===== src/rtl/ram_scheduler.sv =====
// Three-requester burst arbiter for a single-port RAM. Round-robin ordering
// with an age override, per-word acks and one-cycle read-return tracking.
module ram_scheduler #(
    parameter int unsigned AGE_LIMIT = 8
) (
    input  logic        clk,
    input  logic        rst,
    input  logic [2:0]  req,
    input  logic [2:0]  we,
    input  logic [41:0] addr_in,
    input  logic [11:0] len_in,
    input  logic [29:0] wdata_in,
    output logic [2:0]  grant,
    output logic [2:0]  ack,
    output logic [2:0]  rvalid,
    output logic [9:0]  rdata,
    output logic [13:0] ram_addr,
    output logic [9:0]  ram_wdata,
    output logic        ram_read,
    output logic        ram_write,
    input  logic [9:0]  ram_rdata,
    output logic        busy,
    output logic [1:0]  owner
);

    // state | meaning
    // IDLE  | no owner; pick a winner when any request is pending
    // BURST | owner holds the RAM port, one word per cycle
    // DRAIN | grant released, final read word returns this cycle
    typedef enum logic [1:0] {
        IDLE  = 2'd0,
        BURST = 2'd1,
        DRAIN = 2'd2
    } state_t;

    state_t      state, state_nxt;
    logic [1:0]  own_q, last_owner, rd_owner, winner, cand;
    logic [3:0]  cnt_q, len_q;
    logic [13:0] base_q;
    logic        we_q, rd_pend, found, access, start;
    logic [3:0]  age [3];
    logic [9:0]  wdata_a [3];
    logic [13:0] addr_a [3];
    logic [3:0]  len_a [3];

    assign wdata_a[0] = wdata_in[9:0];
    assign wdata_a[1] = wdata_in[19:10];
    assign wdata_a[2] = wdata_in[29:20];
    assign addr_a[0]  = addr_in[13:0];
    assign addr_a[1]  = addr_in[27:14];
    assign addr_a[2]  = addr_in[41:28];
    assign len_a[0]   = len_in[3:0];
    assign len_a[1]   = len_in[7:4];
    assign len_a[2]   = len_in[11:8];

    // Aged requesters win by lowest index; otherwise walk round robin after last_owner.
    always_comb begin
        winner = 2'd0;
        found  = 1'b0;
        cand   = last_owner;
        for (int i = 0; i < 3; i++) begin
            if (!found && req[i] && age[i] >= 4'(AGE_LIMIT)) begin
                winner = 2'(i);
                found  = 1'b1;
            end
        end
        for (int k = 0; k < 3; k++) begin
            cand = (cand == 2'd2) ? 2'd0 : cand + 2'd1;
            if (!found && req[cand]) begin
                winner = cand;
                found  = 1'b1;
            end
        end
    end

    assign start  = (state == IDLE) && (|req);
    assign access = (state == BURST) && req[own_q];

    always_comb begin
        state_nxt = state;
        grant     = 3'b000;
        ack       = 3'b000;
        ram_read  = 1'b0;
        ram_write = 1'b0;
        ram_addr  = 14'd0;
        ram_wdata = 10'd0;
        case (state)
            IDLE: begin
                if (|req) state_nxt = BURST;
            end
            BURST: begin
                grant = 3'b001 << own_q;
                if (!access) begin
                    state_nxt = rd_pend ? DRAIN : IDLE;
                end else begin
                    ack       = grant;
                    ram_read  = ~we_q;
                    ram_write = we_q;
                    ram_addr  = base_q + 14'(cnt_q);
                    ram_wdata = wdata_a[own_q];
                    if (cnt_q == len_q) state_nxt = we_q ? IDLE : DRAIN;
                end
            end
            DRAIN: state_nxt = IDLE;
            default: state_nxt = IDLE;
        endcase
    end

    assign rvalid = rd_pend ? (3'b001 << rd_owner) : 3'b000;
    assign rdata  = rd_pend ? ram_rdata : 10'd0;
    assign busy   = (state != IDLE);
    assign owner  = (state == BURST) ? own_q : 2'd3;

    always_ff @(posedge clk) begin
        if (rst) begin
            state      <= IDLE;
            own_q      <= 2'd0;
            last_owner <= 2'd2;
            rd_owner   <= 2'd0;
            rd_pend    <= 1'b0;
            cnt_q      <= 4'd0;
            len_q      <= 4'd0;
            base_q     <= 14'd0;
            we_q       <= 1'b0;
            for (int i = 0; i < 3; i++) age[i] <= 4'd0;
        end else begin
            state    <= state_nxt;
            rd_pend  <= ram_read;
            rd_owner <= own_q;
            if (start) begin
                own_q      <= winner;
                last_owner <= winner;
                we_q       <= we[winner];
                base_q     <= addr_a[winner];
                len_q      <= len_a[winner];
                cnt_q      <= 4'd0;
            end else if (access) begin
                cnt_q <= cnt_q + 4'd1;
            end
            for (int i = 0; i < 3; i++) begin
                if (!req[i] || grant[i] || (start && winner == 2'(i)))
                    age[i] <= 4'd0;
                else if (age[i] != 4'd15)
                    age[i] <= age[i] + 4'd1;
            end
        end
    end

endmodule


===== config.mk =====
export PLATFORM = asap7
export DESIGN_NAME = ram_scheduler
export DESIGN_NICKNAME = d
export VERILOG_FILES = /design/src/rtl/ram_scheduler.sv
export SDC_FILE = /design/constraint.sdc
export NUM_CORES = 1
export LEC_CHECK = 0
export CORE_MARGIN = 0.75
export CORE_UTILIZATION = 50
export CORNER = TC
export DETAILED_ROUTE_END_ITERATION = 10
export DONT_BUFFER_PORTS = 1
export GPL_ROUTABILITY_DRIVEN = 1
export PLACE_DENSITY_LB_ADDON = 0.15
export SLEW_MARGIN = 20
export SYNTH_ARGS = -nofsm -noshare
export SYNTH_HDL_FRONTEND = slang
export SYNTH_SLANG_ARGS = --single-unit

===== constraint.sdc =====
# times in ps, capacitances in fF
create_clock -name clk -period 382 [get_ports clk]
set_clock_uncertainty 20 [all_clocks]
set_input_delay 76.4 -clock clk [delete_from_list [all_inputs] [get_ports clk]]
set_output_delay 76.4 -clock clk [all_outputs]
set_load 2 [all_outputs]

# Yosys cells after proc, flatten, opt, wreduce, memory -nomap -nowiden
# Memory sizes are Yosys's and may differ from the RTL's.
# Index checks and enable logic that the tools add are counted.
[word_totals]
ff_bits = 32
ramBits = 12
in_bits = 102
wordCells = 165
memories = 1
[memory_table]
columns = ["name", "depth", "width", "read_ports", "rd_clocked_by_memory_dff", "wr", "line", "source"]
rows = [
  ["age", 3, 4, 3, 0, 3, "41", "logic [3:0] age [3];"],
]
[classes]
n_addsub = 8
magnitude_cmp = 10
eq_ne = 12
shift = 2
n_mux = 81
bitwise_logic = 9
reduce_logical = 33
[ops]
columns = ["op", "count"]
rows = [
  ["$mux W14", 4],
  ["$mux W10", 5],
  ["$mux W1", 38],
  ["$mux W4", 8],
  ["$bmux W14 S2", 1],
  ["$mux W2", 13],
  ["$bmux W10 S2", 1],
  ["$add A4 B1 Y4 const B", 4],
  ["$lt A2 B3 Y1 const B", 5],
  ["$add A14 B4 Y14", 1],
  ["$logic_and A1 B1 Y1", 13],
  ["$ge A4 B4 Y1 const B", 3],
  ["$mux W3", 4],
  ["$ne A4 B4 Y1 const B", 3],
  ["$bmux W1 S2", 5],
  ["$bmux W4 S2", 1],
  ["$eq A2 B2 Y1 const B", 4],
  ["$logic_not A1 Y1", 8],
  ["$add A2 B1 Y2 const B", 3],
  ["$ge A3 B3 Y1 const B", 2],
  ["$logic_or A1 B1 Y1", 6],
  ["$not A2 Y3", 2],
  ["$or A1 B1 Y1", 6],
  ["$shl A1 B2 Y3 const A", 2],
  ["11 further kinds", 13],
]

# Logic depth before layout (Yosys ltp)
# Gate-level depths: netlist (run 1).
# An unclocked memory read counts as a cell.
[depth]
ltp_word = 29
mapped_depth = 8
mapped_depth_nobuf = 8

# Worst setup path after synthesis (run 1)
# Ideal clock, no wire load.
[synth_timing]
kind = "flip-flop to output port"
startpoint = "register cnt_q[0]"
endpoint = "output ram_addr[13]"
arrival_time_ps = 324.5
t_required_ps = 285.6
path_slack_ps = -38.9
path_stages_with_launch = 9
path_buffers = 0
cell_sequence = "DFFHQNx1 OR2x2 FAx1 INVx1 OA22x2 AO211x2 OR5x1 XNOR2x2 AND2x2"
[synth_between]
elab_chain_cells = 3
[synth_lines]
columns = ["item", "line", "source"]
rows = [
  ["from (decl)", "38", "logic [3:0] cnt_q, len_q;"],
  ["from (signal assigned)", "138", "cnt_q <= cnt_q + 4'd1;"],
  ["$add A14 B4 Y14", "99", "ram_addr = base_q + 14'(cnt_q);"],
  ["$mux W14", "93", "if (!access) begin"],
  ["$mux W14", "87", "case (state)"],
  ["to (decl)", "17", "output logic [13:0] ram_addr,"],
]
# No other way between the ends.

# Worst setup path in the final report (run 1)
# Ends and elaborated chain as after synthesis.

==> flow_metrics.tcl, run 1 <==
set metrics [dict create \
    worst_hold_slack_ps 3.64 \
    slew_headroom_pct 74.6 \
    layout_setup_ws_ps -71.0 \
    pwr-share-comb_pct 30.8 \
    cts_max_level 2 \
    stdcell_count 437 \
    m3_usage_pct 17.9 \
    m4_usage_pct 3.55 \
    fin_nets 472 \
    crit_type "register to primary output" \
    p_sw_uw 120 \
    r2r_cells 10 \
    dieWidth_um 10.8 \
    cts_sinks 43 \
    power.leakage_uw 0.0470 \
    totalWireLength_um 981 \
    p_clk_share_pct 29.7 \
    cp.arrival_ps 357 \
    overflow 0 \
    start_kind "register" \
    cts.clk_slew.worst_paths_ps 45 \
    drtIter0Drc 81 \
    coreArea_um2 85.3 \
    intPower_uw 296 \
    die_h_um 10.8 \
    cts_buffer_depth 2 \
    tritoncts "done" \
    worst_pin_slew_ps 81.2 \
    die_area_um2 117 \
    rsz0062_at_grt "yes" \
    r2r_slack_ps 17 \
    switching_share_pct 28.9 \
    vias_per_cell 7.67 \
    grt_pass1_wl_mm 1.54 \
    grtUsageTotal_pct 9.92 \
    ir_drop_uv 2460 \
    dr.pass1.iters 4 \
    violations "setup timing" \
    synth.distinct_cells 39 \
    hold_path.startpoint "rst" \
    globalplace.congestion 0.545 \
    io_pins 150 \
    cts_buffers 5 \
    num_rows 34 \
    drc_errors 0 \
    whs_path_depth 2 \
    fin_crit_sh_pct 119 \
    grt_max_degree 25 \
    setup_viol 21 \
    regToRegStartpoint "own_q[0]" \
    initial_core_util_pct 51.1 \
    m2_usage_pct 22.7 \
    post-place-cells 410 \
    syn_inst 346 \
    ys_seq_area_share_pct 28.8 \
    fin_setup_tns_ps -577 \
    cts_root_buf "BUFx2" \
    vias 3352 \
    whs_endpoint "age[0][3]" \
    drv_slew 0 \
    post_drt_wl_per_cell_um 2.24 \
    design_power_total_uw 416 \
    crit_fanout 6 \
    drive_gt1_share_pct 44.2 \
    cap_violations 0 \
    drtAntennaViolNets 0 \
    synth_seq_cells 43 \
    cellPowerDensity_nw_per_um2 8400 \
    antenna_cells 0 \
    avgSynthCellArea_um2 0.126 \
    finalHoldViolCount 0 \
    critPathRequiredTime_ps 286 \
    pwr-share-seq_pct 39.6 \
    hpwl_um 710 \
    grt_busiest_layer "M2" \
    cp-end-kind "primary output" \
    syn_nets 450 \
    rr_endpoint "base_q[10]" \
    areaGrowthSynthToFinish_pct 13.6 \
    hp-class "input pin to register" \
    io_buffer_count 0 \
    status "finished, violations left" \
    layout_min_cycle_time_ps 453 \
    postLayoutCoreUtil_pct 58.1 \
    grt_pass1_vias 3209 \
    ys_warn_count 1 \
    syn-cell-area_um2 43.6 \
    fmax_mhz 2210 \
    clk_latency_ps 58 \
]
## routing by layer
metal / vias to the layer above / wire (um) / share of wire, %
M1: 1270 / - / -
M2: 1766 / 390 / 40
M3: 222 / 431 / 44
M4: 94 / 91 / 9.3
M5: 0 / 67 / 6.8
M6: 0 / 0 / 0
M7: - / 0 / 0
## repair_timing
action                                  in CTS  in global routing
resized for setup                           23                  9
pin swaps                                    5                  4
hold buffers                                 1                  5
endpoints found under the hold margin        3                  5
cloned                                       4                  0
endpoints found under the setup margin      27                 26
setup buffers                                7                  2
## cell usage after synthesis (all sizes together)
master | n | share of area (%)
XNOR2 | 9 | 3.3
OR5 | 2 | 0.54
OA211 | 6 | 1.6
AO221 | 1 | 0.33
OR2 | 2 | 0.40
AOI22 | 1 | 0.33
AND3 | 19 | 3.8
OA222 | 1 | 0.40
AOI211 | 2 | 0.80
MAJ | 1 | 0.30
FA | 2 | 0.94
AND2 | 57 | 14
AO222 | 19 | 7.6
AO21 | 35 | 7.0
AOI21 | 5 | 1.3
AOI221 | 2 | 0.94
AND4 | 4 | 0.94
DFFHQN | 43 | 29
AO22 | 1 | 0.30
AO211 | 1 | 0.54
OA22 | 1 | 0.33
OA21 | 7 | 1.6
OR4 | 2 | 0.47
NAND2 | 13 | 2.6
OR3 | 13 | 2.6
BUF | 21 | 4.1
OAI21 | 8 | 2.1
NOR3 | 1 | 0.37
INV | 40 | 4.1
AND5 | 1 | 0.67
AO32 | 10 | 2.7
XOR2 | 4 | 1.5
NOR2 | 12 | 2.5
## layout by cell type, fill, tap and decap left out, types with 3 or more instances in the layout
master / n
AND2x2: 28
OAI21x1: 8
AND3x1: 16
INVx2: 3
BUFx2: 11
XOR2x2: 4
AOI21x1: 5
AND2x4: 30
XNOR2x2: 9
NAND2x1: 12
BUFx3: 22
AO222x2: 19
AND4x1: 4
OR3x1: 13
OA21x2: 7
INVx1: 36
BUFx6f: 7
AND3x2: 3
AO21x1: 35
DFFHQNx1: 43
NOR2x1: 10
AO32x1: 10
OA211x2: 6
## flip-flops by register name (all words and copies together), names as in the netlist
| signal | flops |
|---|---|
| age | 12 |
| base_q | 14 |
| cnt_q | 4 |
| last_owner | 1 |
| len_q | 4 |
| own_q | 2 |
| rd_owner | 2 |
| rd_pend | 1 |
| state | 2 |
| we_q | 1 |
## worst max path at each step
stage / startpoint / to / slack [ps] / cells after the start
2_1_floorplan: cnt_q[0] / ram_addr[13] / -31 / 8
3_3_place_gp: base_q[0] / ram_addr[13] / -4 / 8
3_5_place_dp: base_q[0] / ram_addr[13] / -5 / 8
4_1_cts: base_q[0] / ram_addr[13] / -72 / 8
5_1_grt: cnt_q[0] / ram_addr[13] / -88 / 8
6_report: cnt_q[0] / ram_addr[13] / -71 / 8
## power by group through the flow
stage                     logic [uW]  registers (uW)  clock network (uW)
after floorplan                  108             169                   0
after global placement           114             171                   0
after detailed placement         115             171                   0
after CTS                        125             165                 124
after global routing             134             166                 127
final                            128             165                 123
## per-stage QoR
step                      cell area (um2)  worst slack [ps]
after floorplan                      43.6             -30.6
after global placement               45.3             -3.61
after detailed placement             45.3             -4.74
after CTS                            48.6             -71.6
after global routing                 49.5             -87.9
final                                49.5             -71.0
## critical path, stage by stage (launching register included)
cell      delay, ps
DFFHQNx1         61
OR2x2            29
FAx1             26
INVx1            21
OA22x2           30
AO211x2          31
OR5x1            47
XNOR2x2          33
AND2x4           20
## cell families (layout without fill, tap and decap cells)
| kind of cell | count (synthesis) | in the layout | synth area share (%) |
|---|---|---|---|
| and+or+nand+nor | 126 | 127 | 28.9 |
| AOI/OAI and AO/OA | 100 | 100 | 28.0 |
| buffers and inverters | 61 | 83 | 8.26 |
| DFF | 43 | 43 | 28.8 |
| xor gates and xnor gates | 13 | 13 | 4.78 |
| adders and majority gates | 3 | 3 | 1.24 |
## area by class of cell
class                   instances  area [um2]
multi-input cells             243        28.3
clock buffers                   8        1.44
flip-flops and latches         43        12.5
inverters                      40        1.82
well taps                      68        1.98
repair buffers                 35        3.38
fillers                       458        35.8
(Power assumes the default switching activity.)
==> run 2: changes to the inputs <==
--- a/config.mk
+++ b/config.mk
@@ -5,8 +5,10 @@
 export SDC_FILE = /design/constraint.sdc
 export NUM_CORES = 1
 export LEC_CHECK = 0
+export CELL_PAD_IN_SITES_DETAIL_PLACEMENT = 0
+export CELL_PAD_IN_SITES_GLOBAL_PLACEMENT = 1
 export CORE_MARGIN = 0.75
-export CORE_UTILIZATION = 50
+export CORE_UTILIZATION = 43
 export CORNER = TC
 export DETAILED_ROUTE_END_ITERATION = 10
 export DONT_BUFFER_PORTS = 1
==> constraint.sdc (replaced) <==
# times in ps, capacitances in fF
create_clock -name clk -period 382 [get_ports clk]
set_clock_uncertainty 20 [all_clocks]
set_input_delay 19.1 -clock clk [delete_from_list [all_inputs] [get_ports clk]]
set_output_delay 19.1 -clock clk [all_outputs]
set_load 2 [all_outputs]
==> run 2 against run 1 <==
  * The run still ends with setup timing unresolved
  * Critical path depth did not move
  * Final area rose by 9.8%
  * Worst setup slack improved by 52 ps
  * Non-clock buffer count rose by 91
  * Maximum frequency rose by 13%
  * First-iteration DRC count fell by 7.4%
  * Sequential power barely moved
  * Via count rose by 9.2%
  * Sequential share of layout area fell by 2.2 points
  * Critical path type unchanged
  * Highest routed layer unchanged
==> flow_metrics.tcl, run 2 (synthesis results as in run 1) <==
set metrics [dict create \
    clk_latency_ps 56 \
    cap_violations 0 \
    cts_root_buf "BUFx2" \
    critPathRequiredTime_ps 343 \
    cts_buffers 5 \
    r2r_cells 9 \
    fin_nets 562 \
    cts_max_level 2 \
    cts.clk_slew.worst_paths_ps 39 \
    largest_register_ff_count 14 \
    crit_cells 8 \
    fin_crit_sh_pct 105 \
    cp.arrival_ps 362 \
    grtUsageTotal_pct 9.29 \
    mostFrequentLayoutCells "115 x BUFx2, 42 x DFFHQNx1, 37 x INVx1" \
    die_area_um2 134 \
    drv_slew 0 \
    drtAntennaViolNets 0 \
    cp-end-kind "primary output" \
    postLayoutCoreUtil_pct 54.2 \
    max_stage_delay_ps 61 \
    antenna_cells 0 \
    ir_drop_uv 2500 \
    tritoncts "done" \
    status "finished, violations left" \
    num_rows 37 \
    rsz0062_at_grt "yes" \
    whs_path_depth 5 \
    layout_setup_ws_ps -18.8 \
    design_power_total_uw 381 \
    grt_max_degree 25 \
    dpl_cell_area_um2 45.0 \
    vias_per_cell 6.87 \
    post_drt_wl_per_cell_um 1.97 \
    grt_pass1_vias 3595 \
    initial_core_util_pct 43.4 \
    io_buffer_count 0 \
    drtIter0Drc 75 \
    wl_m2_um 412 \
    final_common_cell "BUFx2" \
    start_kind "register" \
    overflow 0 \
    hp-class "input pin to register" \
    coreArea_um2 100 \
    m3_length_um 476 \
    preCtsSetupSlack_ps 19.1 \
    crit_fanout 8 \
    cts_sinks 43 \
    cellPowerDensity_nw_per_um2 7010 \
    regMostFlops "base_q" \
    globalplace.congestion 0.554 \
    crit_type "register to primary output" \
    power.leakage_uw 0.0497 \
    r2r_slack_ps 15 \
    finalHoldViolCount 0 \
    setup_viol 5 \
    totalWireLength_mm 1.05 \
    worstPathCellList "OR2x2 > FAx1 > INVx1 > OA22x2 > AO211x2 > OR5x1 > XNOR2x2 > AND2x4" \
    slew_headroom_pct 73.6 \
    worst_pin_slew_ps 84.6 \
    dr_wl_m4_um 102 \
    grt_pass1_wl_mm 1.63 \
    cts_buffer_depth 2 \
    vias 3660 \
    cp_num_buf_inv 1 \
    slowest_stage "DFFHQNx1" \
    path_delay_family "simple AND/OR/NAND/NOR gates" \
    drc_errors 0 \
    die_h_um 11.6 \
    io_pins 150 \
    reg.largest.list "base_q: 14 flops, age: 12 flops" \
    areaGrowthSynthToFinish_pct 24.7 \
    fin_area_um2 54.4 \
    violations "setup timing" \
    dieWidth_um 11.6 \
    hpwl_um 722 \
    fmax_mhz 2490 \
    drive_gt1_share_pct 54.7 \
    dr.pass1.iters 4 \
    layout_min_cycle_time_ps 401 \
]
run 2: cell count changes in the layout (fill, tap and decap cells not counted), moves of 2 or more:
| cell | before | now |
|---|---|---|
| BUFx24 | 2 | 0 |
| BUFx4f | 0 | 3 |
| AND3x1 | 16 | 18 |
| AND2x4 | 30 | 21 |
| BUFx3 | 22 | 15 |
| AND3x2 | 3 | 1 |
| AND2x2 | 28 | 36 |
| BUFx2 | 11 | 115 |
| BUFx6f | 7 | 1 |
run 2: final cells by class:
type	instances	area, um2
timing repair buffer	126	9.52
fill	552	46.0
sequential	43	12.6
tap	74	2.16
clock buffer	8	0.671
inverter	40	1.81
multi-input combinational	242	27.7
run 2: tightest hold or removal path: stages:
cell	delay (ps)
NAND2x1	6
OA21x2	17
OA21x2	27
OAI21x1	11
AND3x1	16
run 2: layer usage:
metal  vias to the layer above  global-route usage [%]  part of all wire (%)
M1                        1449                       -                     -
M2                        1869                    20.7                    39
M3                         253                    18.3                    45
M4                          89                    3.00                   9.7
M5                           0                    3.46                   5.8
M6                           0                       0                     0
M7                           -                       0                     0
run 2: what timing repair did:
item | 4_1_cts | 5_1_grt
pin swaps | 5 | 3
gates resized for setup | 4 | 3
gates cloned | 0 | 0
endpoints found under the hold margin | 43 | 5
hold buffers | 102 | 7
endpoints found under the setup margin | 15 | 25
setup buffers | 2 | 4
run 2: final timing paths:
check | from | endpoint
max | base_q[0] | ram_addr[13]
min | req[0] | cnt_q[0]
min reg2reg | we_q | rd_pend
max reg2reg | own_q[0] | len_q[2]
run 2: through the flow:
| step | hold WS [ps] | instances | setup TNS (ps) |
|---|---|---|---|
| final | 1.96 | 533 | -37.4 |
| after CTS | -15.8 | 522 | -63.3 |
| after detailed placement | -4.71 | 410 | 0 |
| after floorplan | 16.0 | 346 | 0 |
| after global placement | -4.74 | 410 | 0 |
| after global routing | 0.164 | 533 | -100 |
run 2: report_power, final:
part,leakage (uW),switching [uW],internal (uW)
Clock,0.000682,42.6,25.4
Sequential,0.00964,13.5,152
Combinational,0.0394,64.7,83.4
Total,0.0497,121,260
==> run 3: changes to the inputs <==
--- a/config.mk
+++ b/config.mk
@@ -5,6 +5,7 @@
 export SDC_FILE = /design/constraint.sdc
 export NUM_CORES = 1
 export LEC_CHECK = 0
+export ABC_AREA = 1
 export CELL_PAD_IN_SITES_DETAIL_PLACEMENT = 0
 export CELL_PAD_IN_SITES_GLOBAL_PLACEMENT = 1
 export CORE_MARGIN = 0.75
==> run 3 against run 2 <==
  * The run ends with hold timing, setup timing unresolved
  * Via count increased by 31%
  * Critical endpoint is now ram_addr[10]
  * Hold slack got worse by 2.4 ps
  * Global-route usage increased by 0.25 points
  * Combinational power increased by 100%
  * Core utilization grew 4.7 points
  * Total power rose by 47%
==> flow_metrics.tcl, run 3 <==
set metrics [dict create \
    drc_errors 0 \
    layout_min_cycle_time_ps 388 \
    violations "hold timing, setup timing" \
    fin_nets 777 \
    synth.distinct_cells 37 \
    avgSynthCellArea_um2 0.118 \
    die_h_um 12.9 \
    dieWidth_um 12.9 \
    fin_crit_sh_pct 102 \
    start_kind "register" \
    synth_top_area_share_pct 22.4 \
    coreArea_um2 126 \
    totalWireLength_mm 1.39 \
    rr_endpoint "base_q[0]" \
    grt_pass1_wl_mm 2.04 \
    worst_pin_slew_ps 166 \
    ir_drop_uv 2540 \
    crit_fanout 5 \
    hp-class "input pin to register" \
    cts_max_level 2 \
    vias 4791 \
    die_area_um2 166 \
    regMostFlops "base_q" \
    stdcell_count 756 \
    rsz0062_at_grt "yes" \
    status "finished, violations left" \
    num_rows 41 \
    reg.largest.list "base_q: 14 flops, age: 12 flops" \
    cp_num_buf_inv 0 \
    grtUsageTotal_pct 9.54 \
    setup_viol 4 \
    r2r_cells 12 \
    whs_endpoint "base_q[3]" \
    yosysMostFrequentCell "INVx1" \
    areaGrowthSynthToFinish_pct 32.3 \
    cp.arrival_ps 349 \
    drtAntennaViolNets 0 \
    fin_area_um2 73.9 \
    finalHoldViolCount 2 \
    slew_headroom_pct 48.1 \
    slowest_stage "DFFHQNx2" \
    synth_seq_cells 43 \
    globalplace.congestion 0.583 \
    post_drt_wl_per_cell_um 1.84 \
    io_buffer_count 0 \
    ys_seq_area_share_pct 22.4 \
    power.leakage_uw 0.0638 \
    ys_warn_count 1 \
    final_common_cell "BUFx2" \
    grt_max_degree 29 \
    grt_pass1_vias 4325 \
    syn_inst 475 \
    max_stage_delay_ps 73 \
    crit_type "register to primary output" \
    synth_common_cells "89 x INVx1, 46 x NAND3x1, 43 x DFFHQNx1" \
    io_pins 150 \
    yosysTopAreaCell "DFFHQNx1" \
    drv_slew 0 \
    cap_violations 0 \
    path_delay_family "simple AND/OR/NAND/NOR gates" \
    cts_root_buf "BUFx4" \
    vias_per_cell 6.34 \
    initial_core_util_pct 44.5 \
    hpwl_um 984 \
    netlist_top_cells_area "DFFHQNx1 22%, NAND3x1 13%, INVx1 7.0%, AOI21x1 5.8%, OAI21x1 5.6%" \
    whs_path_depth 6 \
    regToRegStartpoint "own_q[0]" \
    synthArstFlopShare_pct 0 \
    syn_nets 579 \
    fin_setup_tns_ps -11.8 \
    cts_buffer_depth 2 \
    hold_path.startpoint "addr_in[3]" \
    post-place-cells 548 \
    antenna_cells 0 \
    worst_hold_slack_ps -0.395 \
    tritoncts "done" \
    cts_buffers 5 \
    drive_gt1_share_pct 46.6 \
    layout_setup_ws_ps -5.87 \
    dr.pass1.iters 4 \
    worstPathCellList "NOR2x1 > AO21x1 > NAND2x1 > OAI21x1 > NAND3x1 > NOR2x1 > NAND3x1 > AND3x2" \
    cts_sinks 43 \
    mostFrequentLayoutCells "183 x BUFx2, 86 x INVx1, 46 x NAND3x1" \
    syn-cell-area_um2 55.9 \
    preCtsSetupSlack_ps 0.530 \
    fmax_mhz 2580 \
    overflow 0 \
    crit_cells 8 \
    critPathRequiredTime_ps 343 \
    dpl_cell_area_um2 57.5 \
    yosys_most_used_dff "DFFHQNx1" \
    r2r_slack_ps 11 \
    cts.clk_slew.worst_paths_ps 26 \
    cellPowerDensity_nw_per_um2 7560 \
    largest_register_ff_count 14 \
    clk_latency_ps 58 \
    drtIter0Drc 48 \
    cp-end-kind "primary output" \
]
[run 3: cell types whose count changed after synthesis, moves of 21 or more]
| cell | delta |
|---|---|
| AOI21x1 | +23 |
| NOR2x1 | +21 |
| NAND3x1 | +46 |
| INVx1 | +52 |
[run 3: layout make-up]
class,count,area [um2]
fill,698,51.6
multi-input combinational,312,37.1
timing repair buffer,215,16.6
sequential,43,12.6
inverter,96,4.39
tap,82,2.39
clock buffer,8,0.816
[run 3: what timing repair did]
action / in CTS / in global routing
hold endpoints to repair: 43 / 19
resized for setup: 10 / 15
endpoints found under the setup margin: 29 / 36
setup buffers: 9 / 9
pin swaps: 5 / 8
hold buffers: 115 / 67
[run 3: cell families (layout without fill, tap and decap cells)]
| group | after synthesis | in the layout | synth area share, % |
|---|---|---|---|
| AOI/OAI and AO/OA | 120 | 120 | 25.3 |
| buffers and inverters | 120 | 319 | 11.8 |
| DFF | 43 | 43 | 22.4 |
| adders and majority gates | 2 | 2 | 0.731 |
| and+or+nand+nor | 176 | 176 | 35.7 |
| xor gates and xnor gates | 14 | 14 | 4.02 |
[run 3: per-stage QoR]
stage | util [%] | total power [uW] | hold slack (ps)
global route | 58.9 | 579 | 0.384
floorplan | - | 409 | 4.51
CTS | 53.9 | 537 | -40.0
global placement | 45.8 | 424 | -1.09
finish | 58.9 | 559 | -0.395
detailed placement | 45.8 | 424 | -1.13
[run 3: per-layer routing]
metal / vias up / part of all wire, % / global-route usage, % / wire length [um]
M3: 280 / 49 / 19.4 / 682
M4: 66 / 11 / 3.31 / 153
M6: 0 / 0 / 0 / 0
M2: 2500 / 36 / 21.2 / 503
M1: 1943 / - / - / -
M5: 2 / 3.9 / 2.68 / 54
M7: - / 0 / 0 / 0
[run 3: worst reg2reg max path, stage by stage, from the launching register on]
cell	delay [ps]
DFFHQNx2	75
BUFx3	29
NAND2x2	16
INVx2	19
NAND2x2	17
NAND3x2	16
INVx2	13
NOR2x1	17
AOI21x1	37
INVx4	38
OAI21x1	28
NAND3x1	17
AOI21x1	14
[run 3: worst max path at each step]
stage	startpoint	endpoint	slack (ps)
4_1_cts	base_q[0]	ram_addr[12]	-7
2_1_floorplan	age[0][3]	age[2][0]	42
3_5_place_dp	own_q[0]	base_q[2]	0.5
3_3_place_gp	own_q[0]	base_q[2]	8
6_report	base_q[3]	ram_addr[10]	-6
5_1_grt	base_q[0]	ram_addr[12]	-20
[run 3: power breakdown]
group | switching (uW) | internal [uW]
registers | 18.5 | 163
clock network | 45.2 | 35.9
logic | 167 | 130
